File: config.mk
export PLATFORM = ihp-sg13g2
export DESIGN_NAME = avalon_displays7seg_mux
export DESIGN_NICKNAME = d
export VERILOG_FILES = /design/src/rtl/avalon_displays7seg_pkg.sv /design/src/rtl/avalon_displays7seg_mux_seg7_hex_decode.sv /design/src/rtl/avalon_displays7seg_mux.sv
export SDC_FILE = /design/constraint.sdc
export NUM_CORES = 1
export LEC_CHECK = 0
export BUFFER_PORTS_ARGS = -buffer_cell sg13g2_buf_2
export CORE_MARGIN = 24
export CORE_UTILIZATION = 45
export CTS_BUF_LIST = sg13g2_buf_2 sg13g2_buf_4 sg13g2_buf_8
export DETAILED_ROUTE_END_ITERATION = 6
export PLACE_DENSITY = 0.65
export SLEW_MARGIN = 20
export SYNTH_ARGS = -nofsm -noshare
export SYNTH_HDL_FRONTEND = slang
export SYNTH_SLANG_ARGS = --single-unit
export TNS_END_PERCENT = 100
File: constraint.sdc
create_clock -name clk -period 1.9 [get_ports clk]
set_input_delay 0.38 -clock clk [delete_from_list [all_inputs] [get_ports clk]]
set_output_delay 0.38 -clock clk [all_outputs]
set_load 0.02 [all_outputs]
File: src/rtl/avalon_displays7seg_pkg.sv
// -----------------------------------------------------------------------------
// avalon_displays7seg_pkg
//
// Shared definitions for the multiplexed seven-segment display slave:
//   - word offsets of the register map
//   - CTRL bit positions and the CTRL reset value
//   - the 16-entry hexadecimal glyph table (logical form, 1 = lit, bit0 = a)
//   - count_width(), the width needed to hold a counter running 0..n-1
// -----------------------------------------------------------------------------
package avalon_displays7seg_pkg;

    // Register word offsets
    localparam int unsigned REG_CTRL       = 32'd0;
    localparam int unsigned REG_BLANK      = 32'd1;
    localparam int unsigned REG_BLINK      = 32'd2;
    localparam int unsigned REG_MODE       = 32'd3;
    localparam int unsigned REG_DIGIT_BASE = 32'd4;

    // CTRL bit indices
    localparam int unsigned CTRL_ENABLE_BIT   = 32'd0;
    localparam int unsigned CTRL_BLINK_EN_BIT = 32'd1;
    localparam int unsigned CTRL_SCAN_EN_BIT  = 32'd2;

    // ENABLE and SCAN_EN set, BLINK_EN clear
    localparam logic [2:0] CTRL_RESET = 3'b101;

    // Hex glyphs, entry 15 first so that HEX_GLYPHS[n] is the glyph of n
    localparam logic [15:0][6:0] HEX_GLYPHS = {
        7'h71,  // F
        7'h79,  // E
        7'h5E,  // d
        7'h39,  // C
        7'h7C,  // b
        7'h77,  // A
        7'h6F,  // 9
        7'h7F,  // 8
        7'h07,  // 7
        7'h7D,  // 6
        7'h6D,  // 5
        7'h66,  // 4
        7'h4F,  // 3
        7'h5B,  // 2
        7'h06,  // 1
        7'h3F   // 0
    };

    // Bits needed for a counter that runs 0..n-1 (never less than 1)
    function automatic int unsigned count_width(input int unsigned n);
        int unsigned w;
        w = 32'd1;
        for (int b = 0; b < 31; b++) begin
            if ((64'd1 << w) < 64'(n)) begin
                w = w + 32'd1;
            end
        end
        return w;
    endfunction

endpackage

File: src/rtl/avalon_displays7seg_mux_seg7_hex_decode.sv
// -----------------------------------------------------------------------------
// seg7_hex_decode
//
// Combinational hex-to-seven-segment decoder.
//   nibble : 4-bit value 0..F
//   glyph  : logical segment pattern, 1 = lit, bit0 = segment a .. bit6 = g
// -----------------------------------------------------------------------------
module seg7_hex_decode
    import avalon_displays7seg_pkg::*;
(
    input  logic [3:0] nibble,
    output logic [6:0] glyph
);

    // Table lookup of the glyph for the nibble
    assign glyph = HEX_GLYPHS[nibble];

endmodule

File: src/rtl/avalon_displays7seg_mux.sv
// -----------------------------------------------------------------------------
// avalon_displays7seg_mux
//
// Avalon-MM slave driving NUM_DIGITS seven-segment digits, both as direct
// per-digit outputs and as a time-multiplexed scan bus. Each digit can be
// hex-decoded or driven with raw segments, blanked, or blinked in hardware.
//
// Ports:
//   clk                clock, all state changes on its rising edge
//   reset_n            synchronous active-low reset
//   avs_address        word address
//   avs_write          write strobe
//   avs_writedata      write data (unused bits discarded)
//   avs_read           read strobe
//   avs_readdata       registered read data, loaded on the read edge
//   avs_readdatavalid  high for the cycle after an accepted read
//   seg_out            direct outputs, digit i at [7i+6:7i], bit0 = segment a
//   scan_seg           multiplexed segment bus
//   scan_sel           one-hot digit select for the scan bus
//
// All display outputs are physical levels: with SEG_ACTIVE_LOW=1 a lit
// segment and a selected digit are driven 0.
// -----------------------------------------------------------------------------
module avalon_displays7seg_mux
    import avalon_displays7seg_pkg::*;
#(
    parameter int unsigned NUM_DIGITS     = 32'd8,
    parameter int unsigned ADDR_W         = 32'd5,
    parameter int unsigned SCAN_DIV       = 32'd50000,
    parameter int unsigned BLINK_DIV      = 32'd12500000,
    parameter bit          SEG_ACTIVE_LOW = 1'b1
) (
    input  logic                      clk,
    input  logic                      reset_n,
    input  logic [ADDR_W-1:0]         avs_address,
    input  logic                      avs_write,
    input  logic [31:0]               avs_writedata,
    input  logic                      avs_read,
    output logic [31:0]               avs_readdata,
    output logic                      avs_readdatavalid,
    output logic [7*NUM_DIGITS-1:0]   seg_out,
    output logic [6:0]                scan_seg,
    output logic [NUM_DIGITS-1:0]     scan_sel
);

    localparam int unsigned SCAN_W  = count_width(SCAN_DIV);
    localparam int unsigned BLINK_W = count_width(BLINK_DIV);
    localparam int unsigned IDX_W   = count_width(NUM_DIGITS);

    localparam logic [NUM_DIGITS-1:0] DIG_ZERO = {NUM_DIGITS{1'b0}};
    localparam logic [NUM_DIGITS-1:0] DIG_ONES = {NUM_DIGITS{1'b1}};
    localparam logic [NUM_DIGITS-1:0] SEL_ONE  = NUM_DIGITS'(1'b1);

    // Physical levels of the states that are known without computation
    localparam logic [6:0]            OFF_PHYS  = SEG_ACTIVE_LOW ? 7'h7F : 7'h00;
    localparam logic [6:0]            ZERO_PHYS = SEG_ACTIVE_LOW ? ~HEX_GLYPHS[0] : HEX_GLYPHS[0];
    localparam logic [NUM_DIGITS-1:0] SEL_NONE  = SEG_ACTIVE_LOW ? DIG_ONES : DIG_ZERO;
    localparam logic [NUM_DIGITS-1:0] SEL_FIRST = SEG_ACTIVE_LOW ? ~SEL_ONE : SEL_ONE;

    // Logical lit pattern to physical segment levels
    function automatic logic [6:0] to_phys(input logic [6:0] lit);
        return SEG_ACTIVE_LOW ? ~lit : lit;
    endfunction

    // Logical one-hot select to physical select levels
    function automatic logic [NUM_DIGITS-1:0] sel_phys(input logic [NUM_DIGITS-1:0] onehot);
        return SEG_ACTIVE_LOW ? ~onehot : onehot;
    endfunction

    // ---------------------------------------------------------------- state
    logic [2:0]             ctrl_r;
    logic [NUM_DIGITS-1:0]  blank_r;
    logic [NUM_DIGITS-1:0]  blink_r;
    logic [NUM_DIGITS-1:0]  mode_r;
    logic [6:0]             digit_r [NUM_DIGITS];

    logic [BLINK_W-1:0]     blink_cnt_r;
    logic                   blink_phase_r;

    logic [SCAN_W-1:0]      scan_div_r;
    logic [IDX_W-1:0]       scan_idx_r;
    logic [NUM_DIGITS-1:0]  scan_sel_r;
    logic [6:0]             scan_seg_r;

    logic [7*NUM_DIGITS-1:0] seg_out_r;
    logic [31:0]            readdata_r;
    logic                   readdatavalid_r;

    // ---------------------------------------------------------- combinational
    logic                   wr_ctrl_s;
    logic                   wr_blank_s;
    logic                   wr_blink_s;
    logic                   wr_mode_s;
    logic [NUM_DIGITS-1:0]  wr_digit_s;

    logic [31:0]            digit_rd_s;
    logic [31:0]            rdata_s;

    logic [6:0]             hex_s  [NUM_DIGITS];
    logic [6:0]             lit_s  [NUM_DIGITS];
    logic [6:0]             phys_s [NUM_DIGITS];
    logic [7*NUM_DIGITS-1:0] phys_flat_s;

    logic                   scan_en_s;
    logic [SCAN_W-1:0]      scan_div_nxt_s;
    logic [IDX_W-1:0]       scan_idx_nxt_s;

    // Upper write-data bits carry no information for any register
    logic                   unused_wdata_s;
    assign unused_wdata_s = ^avs_writedata[31:7];

    // Per-digit hex decoders; the scan path reuses their results
    for (genvar g = 0; g < NUM_DIGITS; g++) begin : g_dec
        seg7_hex_decode u_dec (
            .nibble (digit_r[g][3:0]),
            .glyph  (hex_s[g])
        );
    end

    // Write strobes per register
    always_comb begin
        wr_ctrl_s  = avs_write && (avs_address == ADDR_W'(REG_CTRL));
        wr_blank_s = avs_write && (avs_address == ADDR_W'(REG_BLANK));
        wr_blink_s = avs_write && (avs_address == ADDR_W'(REG_BLINK));
        wr_mode_s  = avs_write && (avs_address == ADDR_W'(REG_MODE));
        wr_digit_s = DIG_ZERO;
        for (int i = 0; i < NUM_DIGITS; i++) begin
            wr_digit_s[i] = avs_write && (avs_address == ADDR_W'(REG_DIGIT_BASE + i));
        end
    end

    // Register file
    always_ff @(posedge clk) begin
        if (!reset_n) begin
            ctrl_r  <= CTRL_RESET;
            blank_r <= DIG_ZERO;
            blink_r <= DIG_ZERO;
            mode_r  <= DIG_ONES;
            for (int i = 0; i < NUM_DIGITS; i++) begin
                digit_r[i] <= 7'h00;
            end
        end else begin
            if (wr_ctrl_s) begin
                ctrl_r <= avs_writedata[2:0];
            end
            if (wr_blank_s) begin
                blank_r <= avs_writedata[NUM_DIGITS-1:0];
            end
            if (wr_blink_s) begin
                blink_r <= avs_writedata[NUM_DIGITS-1:0];
            end
            if (wr_mode_s) begin
                mode_r <= avs_writedata[NUM_DIGITS-1:0];
            end
            for (int i = 0; i < NUM_DIGITS; i++) begin
                if (wr_digit_s[i]) begin
                    digit_r[i] <= avs_writedata[6:0];
                end
            end
        end
    end

    // Readback mux; digits are OR-selected so unmapped offsets read 0
    always_comb begin
        digit_rd_s = 32'h0;
        for (int i = 0; i < NUM_DIGITS; i++) begin
            digit_rd_s = digit_rd_s |
                ({25'h0, digit_r[i]} & {32{avs_address == ADDR_W'(REG_DIGIT_BASE + i)}});
        end
        case (avs_address)
            ADDR_W'(REG_CTRL):  rdata_s = {29'h0, ctrl_r};
            ADDR_W'(REG_BLANK): rdata_s = {{(32-NUM_DIGITS){1'b0}}, blank_r};
            ADDR_W'(REG_BLINK): rdata_s = {{(32-NUM_DIGITS){1'b0}}, blink_r};
            ADDR_W'(REG_MODE):  rdata_s = {{(32-NUM_DIGITS){1'b0}}, mode_r};
            default:            rdata_s = digit_rd_s;
        endcase
    end

    // Read data and valid; a concurrent write is seen only by later reads
    always_ff @(posedge clk) begin
        if (!reset_n) begin
            readdata_r      <= 32'h0;
            readdatavalid_r <= 1'b0;
        end else begin
            readdatavalid_r <= avs_read;
            if (avs_read) begin
                readdata_r <= rdata_s;
            end
        end
    end

    // Blink divider: phase toggles every BLINK_DIV cycles, independent of BLINK_EN
    always_ff @(posedge clk) begin
        if (!reset_n) begin
            blink_cnt_r   <= {BLINK_W{1'b0}};
            blink_phase_r <= 1'b0;
        end else if (blink_cnt_r == BLINK_W'(BLINK_DIV - 32'd1)) begin
            blink_cnt_r   <= {BLINK_W{1'b0}};
            blink_phase_r <= ~blink_phase_r;
        end else begin
            blink_cnt_r   <= blink_cnt_r + BLINK_W'(1'b1);
        end
    end

    // Per-digit lit pattern and its physical level
    always_comb begin
        phys_flat_s = {(7*NUM_DIGITS){1'b0}};
        for (int i = 0; i < NUM_DIGITS; i++) begin
            if (!ctrl_r[CTRL_ENABLE_BIT] || blank_r[i] ||
                (ctrl_r[CTRL_BLINK_EN_BIT] && blink_r[i] && blink_phase_r)) begin
                lit_s[i] = 7'h00;
            end else if (mode_r[i]) begin
                lit_s[i] = hex_s[i];
            end else begin
                lit_s[i] = digit_r[i];
            end
            phys_s[i]             = to_phys(lit_s[i]);
            phys_flat_s[7*i +: 7] = phys_s[i];
        end
    end

    // Direct outputs
    always_ff @(posedge clk) begin
        if (!reset_n) begin
            seg_out_r <= {NUM_DIGITS{ZERO_PHYS}};
        end else begin
            seg_out_r <= phys_flat_s;
        end
    end

    // Scan sequencing: divider and index are parked at 0 while disabled
    always_comb begin
        scan_en_s = ctrl_r[CTRL_SCAN_EN_BIT];
        if (!scan_en_s) begin
            scan_div_nxt_s = {SCAN_W{1'b0}};
            scan_idx_nxt_s = {IDX_W{1'b0}};
        end else if (scan_div_r == SCAN_W'(SCAN_DIV - 32'd1)) begin
            scan_div_nxt_s = {SCAN_W{1'b0}};
            if (scan_idx_r == IDX_W'(NUM_DIGITS - 32'd1)) begin
                scan_idx_nxt_s = {IDX_W{1'b0}};
            end else begin
                scan_idx_nxt_s = scan_idx_r + IDX_W'(1'b1);
            end
        end else begin
            scan_div_nxt_s = scan_div_r + SCAN_W'(1'b1);
            scan_idx_nxt_s = scan_idx_r;
        end
    end

    // Scan outputs registered from the next index so select and segments stay aligned
    always_ff @(posedge clk) begin
        if (!reset_n) begin
            scan_div_r <= {SCAN_W{1'b0}};
            scan_idx_r <= {IDX_W{1'b0}};
            scan_sel_r <= SEL_FIRST;
            scan_seg_r <= ZERO_PHYS;
        end else begin
            scan_div_r <= scan_div_nxt_s;
            scan_idx_r <= scan_idx_nxt_s;
            if (scan_en_s) begin
                scan_sel_r <= sel_phys(SEL_ONE << scan_idx_nxt_s);
                scan_seg_r <= phys_s[scan_idx_nxt_s];
            end else begin
                scan_sel_r <= SEL_NONE;
                scan_seg_r <= OFF_PHYS;
            end
        end
    end

    assign avs_readdata      = readdata_r;
    assign avs_readdatavalid = readdatavalid_r;
    assign seg_out           = seg_out_r;
    assign scan_seg          = scan_seg_r;
    assign scan_sel          = scan_sel_r;

endmodule

==> results of run 1 <==
==> timing repair <==
| action | 4_1_cts | 5_1_grt |
|---|---|---|
| endpoints found under the setup margin | 0 | 2 |
| endpoints found under the hold margin | 0 | 0 |
| setup buffers | 0 | 2 |
| gates resized for setup | 0 | 0 |
| hold buffers | 0 | 0 |
==> critical path, stage by stage, from the launching register on <==
cell,delay (ns)
dfrbpq_1,0.22
nor2b_1,0.14
nand4_1,0.26
or4_1,0.26
a21oi_2,0.18
buf_1,0.20
a221oi_1,0.12
a221oi_1,0.17
==> cell type report <==
type / instances / area, um^2 / share of cell area
Clock buffer: 33 / 778 / 0.0319
Clock inverter: 1 / 5.44 / 0.000223
Inverter: 35 / 191 / 0.00780
Multi-Input combinational cell: 1014 / 9670 / 0.396
Sequential cell: 207 / 10100 / 0.415
Tie cell: 231 / 1680 / 0.0686
Timing Repair Buffer: 243 / 1970 / 0.0807
==> power by group through the flow <==
stage | registers, mW | clock network [mW] | logic [mW]
finish | 5.92 | 2.34 | 0.388
global route | 5.92 | 2.53 | 0.433
CTS | 5.92 | 2.37 | 0.379
detailed placement | 5.98 | 0 | 0.378
global placement | 5.98 | 0 | 0.377
floorplan | 5.99 | 0 | 0.246
==> metal layers <==
layer	GRT usage	wire, um
Metal2	0.203	23000
Metal3	0.145	22200
Metal4	0.00751	2650
Metal5	0	8
==> cells in the final DEF, fill, tap and decap left out, types with 12 or more instances in the layout <==
| cell type | n |
|---|---|
| and4_1 | 12 |
| nor2_1 | 92 |
| a221oi_1 | 31 |
| buf_2 | 105 |
| and2_1 | 61 |
| o21ai_1 | 145 |
| nand3_1 | 104 |
| dfrbpq_1 | 207 |
| nor2b_1 | 33 |
| tielo | 24 |
| xor2_1 | 27 |
| a22oi_1 | 49 |
| a21oi_1 | 99 |
| tiehi | 207 |
| xnor2_1 | 24 |
| nand2_1 | 154 |
| buf_8 | 34 |
| nand2b_1 | 82 |
| inv_1 | 36 |
| nand4_1 | 27 |
| buf_1 | 137 |
| nand3b_1 | 16 |
==> cell families after synthesis <==
| logic type | after synthesis | synth area share |
|---|---|---|
| flip-flops | 207 | 0.476 |
| multiplexers | 6 | 0.00511 |
| buffers and inverters | 204 | 0.0692 |
| AND/OR/NAND/NOR | 619 | 0.255 |
| other | 2 | 0.000682 |
| XOR/XNOR | 51 | 0.0348 |
| AO/OA/AOI/OAI | 338 | 0.159 |
==> worst paths after layout <==
check	end	startpoint	slack [ns]
worst min-delay path	scan_sel[5]	scan_idx_r[2]	0.31
worst max-delay path	scan_seg[2]	scan_div_r[6]	0.19
worst max register to register	scan_seg[2]	scan_div_r[6]	0.19
worst min register to register	scan_sel[5]	scan_idx_r[2]	0.31
==> registers in the layout, summed over array words and instances, names as in the netlist <==
signal and count:
avs_readdata 8, avs_readdatavalid 1, blank_r 8, blink_cnt_r 24, blink_phase_r 1, blink_r 8, ctrl_r 3, digit_r 56
mode_r 8, scan_div_r 16, scan_idx_r 3, scan_seg 7, scan_sel 8, seg_out 56
==> per-stage QoR <==
stage          setup slack (ns)  total power, mW  cell area, um^2  hold slack [ns]   util
5_1_grt                  0.0447             8.89            24400            0.287  0.531
4_1_cts                   0.142             8.67            24400            0.293  0.530
3_5_place_dp              0.162             6.36            23600            0.288  0.513
6_report                  0.186             8.65            24400            0.305  0.531
3_3_place_gp              0.179             6.36            23600            0.283  0.513
2_1_floorplan             0.431             6.24            23000            0.269      -
==> results.py, run 1 <==
metrics = {
    "status": {
        "status": "finished clean",
    },
    "power": {
        "clockPowerShare": 0.270,
        "power_frac_comb": 0.045,
        "peakVddDrop_v": 0.0105,
        "p_per_area_nw_per_um2": 354,
        "switching_share": 0.158,
        "p_int_mw": 7.28,
        "p_leak_nw": 1440,
        "share_seq_of_total_power": 0.685,
        "p_switching_mw": 1.37,
    },
    "global_routing": {
        "track_usage": 0.0874,
        "grt_max_degree": 9,
        "first_global_vias": 10500,
        "antenna_found_initial": 0,
        "grt_pass1_wl_mm": 72.0,
        "overflow": 0,
    },
    "die": {
        "rows": 56,
        "io_pins": 145,
        "dieArea_um2": 70500,
        "dieWidth_um": 266,
        "core_area_um2": 46000,
        "tap_cells": 0,
        "initial_core_util": 0.463,
        "dieHeight_um": 266,
    },
    "clocking": {
        "h-tree-depth": 2,
        "path_clk_slew_ns": 0.03,
        "cts_buffer_depth": 3,
        "insertion_delay_ns": 0.27,
        "cts_buffers": 31,
        "cts_tree": "built",
        "cts.sinks": 207,
        "clock-root-buffer": "buf_8",
    },
    "timing": {
        "fanout_violations": 0,
        "maxSlewViolCount": 0,
        "rsz0062_at_grt": "false",
        "final-hold-violation-count": 0,
        "finalSetupViolCount": 0,
        "period_needed_ns": 1.71,
        "setup_tns_ns": 0,
        "slew_headroom": 0.804,
        "worstMarginPinSlew_ns": 0.492,
        "clock_skew_ns": 0.00947,
        "fmax_mhz": 584,
        "finalCritPeriodShare": 0.902,
    },
    "synth": {
        "syn_area_per_cell_um2": 14.9,
        "synthTopCellsByArea": "dfrbpq_1, o21ai_1, buf_1",
        "synth_area_um2": 21300,
        "yosysMostFrequentCell": "dfrbpq_1",
        "synth_top_area_cell": "dfrbpq_1",
        "synth_top_area_share": 0.476,
        "synth_cell_types": 34,
        "ys_seq_elements": 207,
        "ys_top_cells_by_count": "dfrbpq_1, buf_1, nand2_1",
        "netlist_instances": 1427,
        "synthFlopType": "dfrbpq_1",
        "seq_area_frac_synth": 0.476,
        "ys_warn_count": 1,
    },
    "finish": {
        "final_nets": 1804,
        "fin_cells": 1764,
        "fillers": 2671,
        "syn2layout_area_growth_pct": 14.7,
        "drive_gt1_frac": 0.0867,
        "diodes": 0,
    },
    "placement": {
        "hpwl_mm": 38.7,
        "portBuffers": 96,
        "gp_congestion": 0.575,
        "dp.cells": 1728,
    },
    "route": {
        "drt-total-wl_mm": 47.9,
        "num_vias": 10600,
        "drc": 0,
        "drt_iter0_markers": 637,
        "routed_via_density": 6.01,
        "dr.pass1.iters": 5,
        "wl_per_cell_um": 27.2,
        "postRouteAntennaNets": 0,
    },
    "worst_setup_path": {
        "cp_max_fo": 8,
        "arrival_ns": 1.83,
        "endpoint_kind": "flop",
        "start_kind": "flop",
        "rr_worst_depth": 7,
        "worstPathRequired_ns": 2.02,
        "critPathKind": "flop to flop",
    },
    "job": {
        "maxCapViolations": 0,
    },
    "min_path": {
        "hp-class": "flop to flop",
        "hold_depth": 1,
    },
}
No activity file was read; power rests on OpenSTA's default activity.
==> inputs of run 2 (changes only) <==
--- a/config.mk
+++ b/config.mk
@@ -5,12 +5,13 @@
 export SDC_FILE = /design/constraint.sdc
 export NUM_CORES = 1
 export LEC_CHECK = 0
+export ABC_AREA = 1
 export BUFFER_PORTS_ARGS = -buffer_cell sg13g2_buf_2
 export CORE_MARGIN = 24
 export CORE_UTILIZATION = 45
 export CTS_BUF_LIST = sg13g2_buf_2 sg13g2_buf_4 sg13g2_buf_8
 export DETAILED_ROUTE_END_ITERATION = 6
-export PLACE_DENSITY = 0.65
+export PLACE_DENSITY = 0.68
 export SLEW_MARGIN = 20
 export SYNTH_ARGS = -nofsm -noshare
 export SYNTH_HDL_FRONTEND = slang
==> constraint.sdc (replaced) <==
create_clock -name clk -period 1.5 [get_ports clk]
set_input_delay 0.3 -clock clk [delete_from_list [all_inputs] [get_ports clk]]
set_output_delay 0.3 -clock clk [all_outputs]
set_load 0.02 [all_outputs]
==> run 2 against run 1 <==
Final cell count up 11%. Sequential share of layout area fell by 0.84 points. Non-clock buffer count grew 70. Power is 31% higher. Critical path type unchanged. Critical endpoint is now scan_seg[5].
==> results.py, run 2 <==
metrics = {
    "status": {
        "status": "finished clean",
    },
    "synth": {
        "ys_seq_elements": 207,
        "synthTopCellsByArea": "dfrbpq_1, nand2_1, o21ai_1",
        "synthFlopType": "dfrbpq_1",
        "synth_area_um2": 20400,
        "seq_area_frac_synth": 0.496,
        "synth_top_area_cell": "dfrbpq_1",
        "synth_cell_types": 28,
        "ys_top_cells_by_count": "nand2_1, dfrbpq_1, o21ai_1",
        "netlist_instances": 1484,
        "synth_top_area_share": 0.496,
        "syn_area_per_cell_um2": 13.8,
        "yosysMostFrequentCell": "nand2_1",
        "ys_warn_count": 1,
    },
    "worst_setup_path": {
        "r2r-end": "scan_seg[5]",
        "cp_max_fo": 5,
        "cpPeakStageDelay_ns": 0.21,
        "start_kind": "flop",
        "endpoint_kind": "flop",
        "worstPathRequired_ns": 1.66,
        "cp_top_family": "simple AND/OR/NAND/NOR gates",
        "r2r_setup_slack_ns": 0.02,
        "arrival_ns": 1.64,
        "crit_start": "ctrl_r[1]",
        "rr_worst_depth": 9,
        "crit_chain": "nand2_1 > nor2_1 > nor3_1 > buf_2 > o21ai_1 > a21oi_1 > nand2b_1 > nand4_1 > nor2b_1",
        "cp.buffers_inverters": 1,
        "cp_slowest_cell": "a21oi_1",
        "reg2reg_from": "ctrl_r[1]",
        "critPathKind": "flop to flop",
    },
    "timing": {
        "slew_headroom": 0.839,
        "rsz0062_at_grt": "true",
        "worstMarginPinSlew_ns": 0.403,
        "final-hold-violation-count": 0,
        "setup_tns_ns": 0,
        "fanout_violations": 0,
        "clock_skew_ns": 0.0129,
        "finalCritPeriodShare": 0.990,
        "setup_slack_ns": 0.0156,
        "hold_slack_ns": 0.231,
        "fmax_mhz": 674,
        "finalSetupViolCount": 0,
        "period_needed_ns": 1.48,
        "maxSlewViolCount": 0,
    },
    "min_path": {
        "hp-class": "input port to flop",
        "hold_depth": 3,
        "min-delay-start": "avs_read",
        "holdPathEnd": "avs_readdatavalid",
    },
    "power": {
        "p_leak_nw": 1290,
        "p_per_area_nw_per_um2": 454,
        "power_mw": 11.3,
        "peakVddDrop_v": 0.00642,
    },
    "finish": {
        "final_common_cell": "nand2_1",
        "fillers": 2571,
        "diodes": 0,
        "drive_gt1_frac": 0.129,
        "final_nets": 2003,
        "regArea_um2": 10200,
        "fin_cells": 1963,
        "multi_input_area_um2": 8790,
        "final_area_um2": 25000,
        "syn2layout_area_growth_pct": 22.4,
        "final_util": 0.566,
        "layout_common_cells": "nand2_1, tiehi, dfrbpq_1",
    },
    "placement": {
        "dpl_cell_area_um2": 23800,
        "gp_congestion": 0.538,
        "portBuffers": 96,
        "dp.cells": 1904,
        "hpwl_mm": 38.2,
        "dp_slack_ns": -0.112,
    },
    "die": {
        "io_pins": 145,
        "initial_core_util": 0.462,
        "dieHeight_um": 261,
        "rows": 55,
        "core_area_um2": 44200,
        "dieWidth_um": 261,
        "tap_cells": 0,
        "dieArea_um2": 68200,
    },
    "route": {
        "routed_via_density": 5.59,
        "drt-total-wl_mm": 47.3,
        "route.metal4.wl_mm": 2.95,
        "drc": 0,
        "drt_iter0_markers": 707,
        "postRouteAntennaNets": 0,
        "num_vias": 11000,
        "route.metal3.wl_mm": 22.2,
        "drt-metal2-wl_mm": 22.2,
        "wl_per_cell_um": 24.1,
        "dr.pass1.iters": 5,
    },
    "job": {
        "maxCapViolations": 0,
    },
    "global_routing": {
        "grt_pass1_wl_mm": 71.9,
        "antenna_found_initial": 0,
        "grt_max_degree": 9,
        "track_usage": 0.0895,
        "first_global_vias": 10700,
        "overflow": 0,
    },
    "clocking": {
        "clock-root-buffer": "buf_8",
        "cts_tree": "built",
        "cts.sinks": 207,
        "cts_buffer_depth": 3,
        "insertion_delay_ns": 0.28,
        "cts_buffers": 31,
        "h-tree-depth": 2,
        "path_clk_slew_ns": 0.03,
    },
}
run 2: cell types whose count changed after synthesis, moves of 27 or more:
cell | before | now
a21oi_1 | 99 | 128
a22oi_1 | 49 | 18
and2_1 | 61 | 30
buf_1 | 155 | 93
inv_1 | 35 | 175
nand2_1 | 154 | 255
nand2b_1 | 82 | 17
nand3_1 | 104 | 71
nor2_1 | 92 | 157
nor3_1 | 8 | 61
o21ai_1 | 145 | 176
xor2_1 | 27 | 0
run 2: kinds of logic (layout without fill, tap and decap cells):
family                 after synthesis  count (layout)  synth area share
AND/OR/NAND/NOR                    659             659             0.262
other                                2             231          0.000710
flip-flops                         207             207             0.496
XOR/XNOR                             8               8           0.00568
AO/OA/AOI/OAI                      336             336             0.154
buffers and inverters              272             522            0.0814
run 2: worst max path at each step:
stage / endpoint / slack, ns / depth (start not counted)
floorplan: blink_cnt_r[20] / 0.1 / 9
global placement: scan_seg[6] / -0.07 / 15
detailed placement: scan_seg[0] / -0.11 / 14
CTS: scan_seg[0] / -0.02 / 14
global route: scan_seg[6] / -0.11 / 16
finish: scan_seg[5] / 0.02 / 9
run 2: routing by layer:
metal   share of wire  GRT usage  up-vias
Metal1              -          -     5736
Metal2           0.47      0.210     4837
Metal3           0.47      0.149      394
Metal4          0.062    0.00510        0
Metal5              0          0        -
run 2: layout make-up:
| cell class | instances | area share |
|---|---|---|
| Sequential cell | 207 | 0.407 |
| Multi-Input combinational cell | 1003 | 0.352 |
| Timing Repair Buffer | 313 | 0.105 |
| Tie cell | 231 | 0.0670 |
| Inverter | 175 | 0.0387 |
| Clock buffer | 33 | 0.0311 |
| Clock inverter | 1 | 0.000218 |
run 2: timing repair:
item,4_1_cts,5_1_grt
hold buffers,0,0
setup buffers,15,12
setup endpoints to repair,7,24
gates resized for setup,24,49
pin swaps,12,19
run 2: power breakdown:
| part | internal (mW) | switching [mW] | total (mW) |
|---|---|---|---|
| registers | 7.55 | 0.0533 | 7.60 |
| clock network | 1.62 | 1.37 | 2.99 |
| logic | 0.227 | 0.525 | 0.752 |
| total | 9.40 | 1.94 | 11.3 |
run 2: worst register-to-register path: cells and delay by family (launching register included):
kind                   cells  stage delay (ns)
AO/OA/AOI/OAI              2             0.28
flip-flops                 1             0.18
AND/OR/NAND/NOR            6             0.72
buffers and inverters      1             0.18
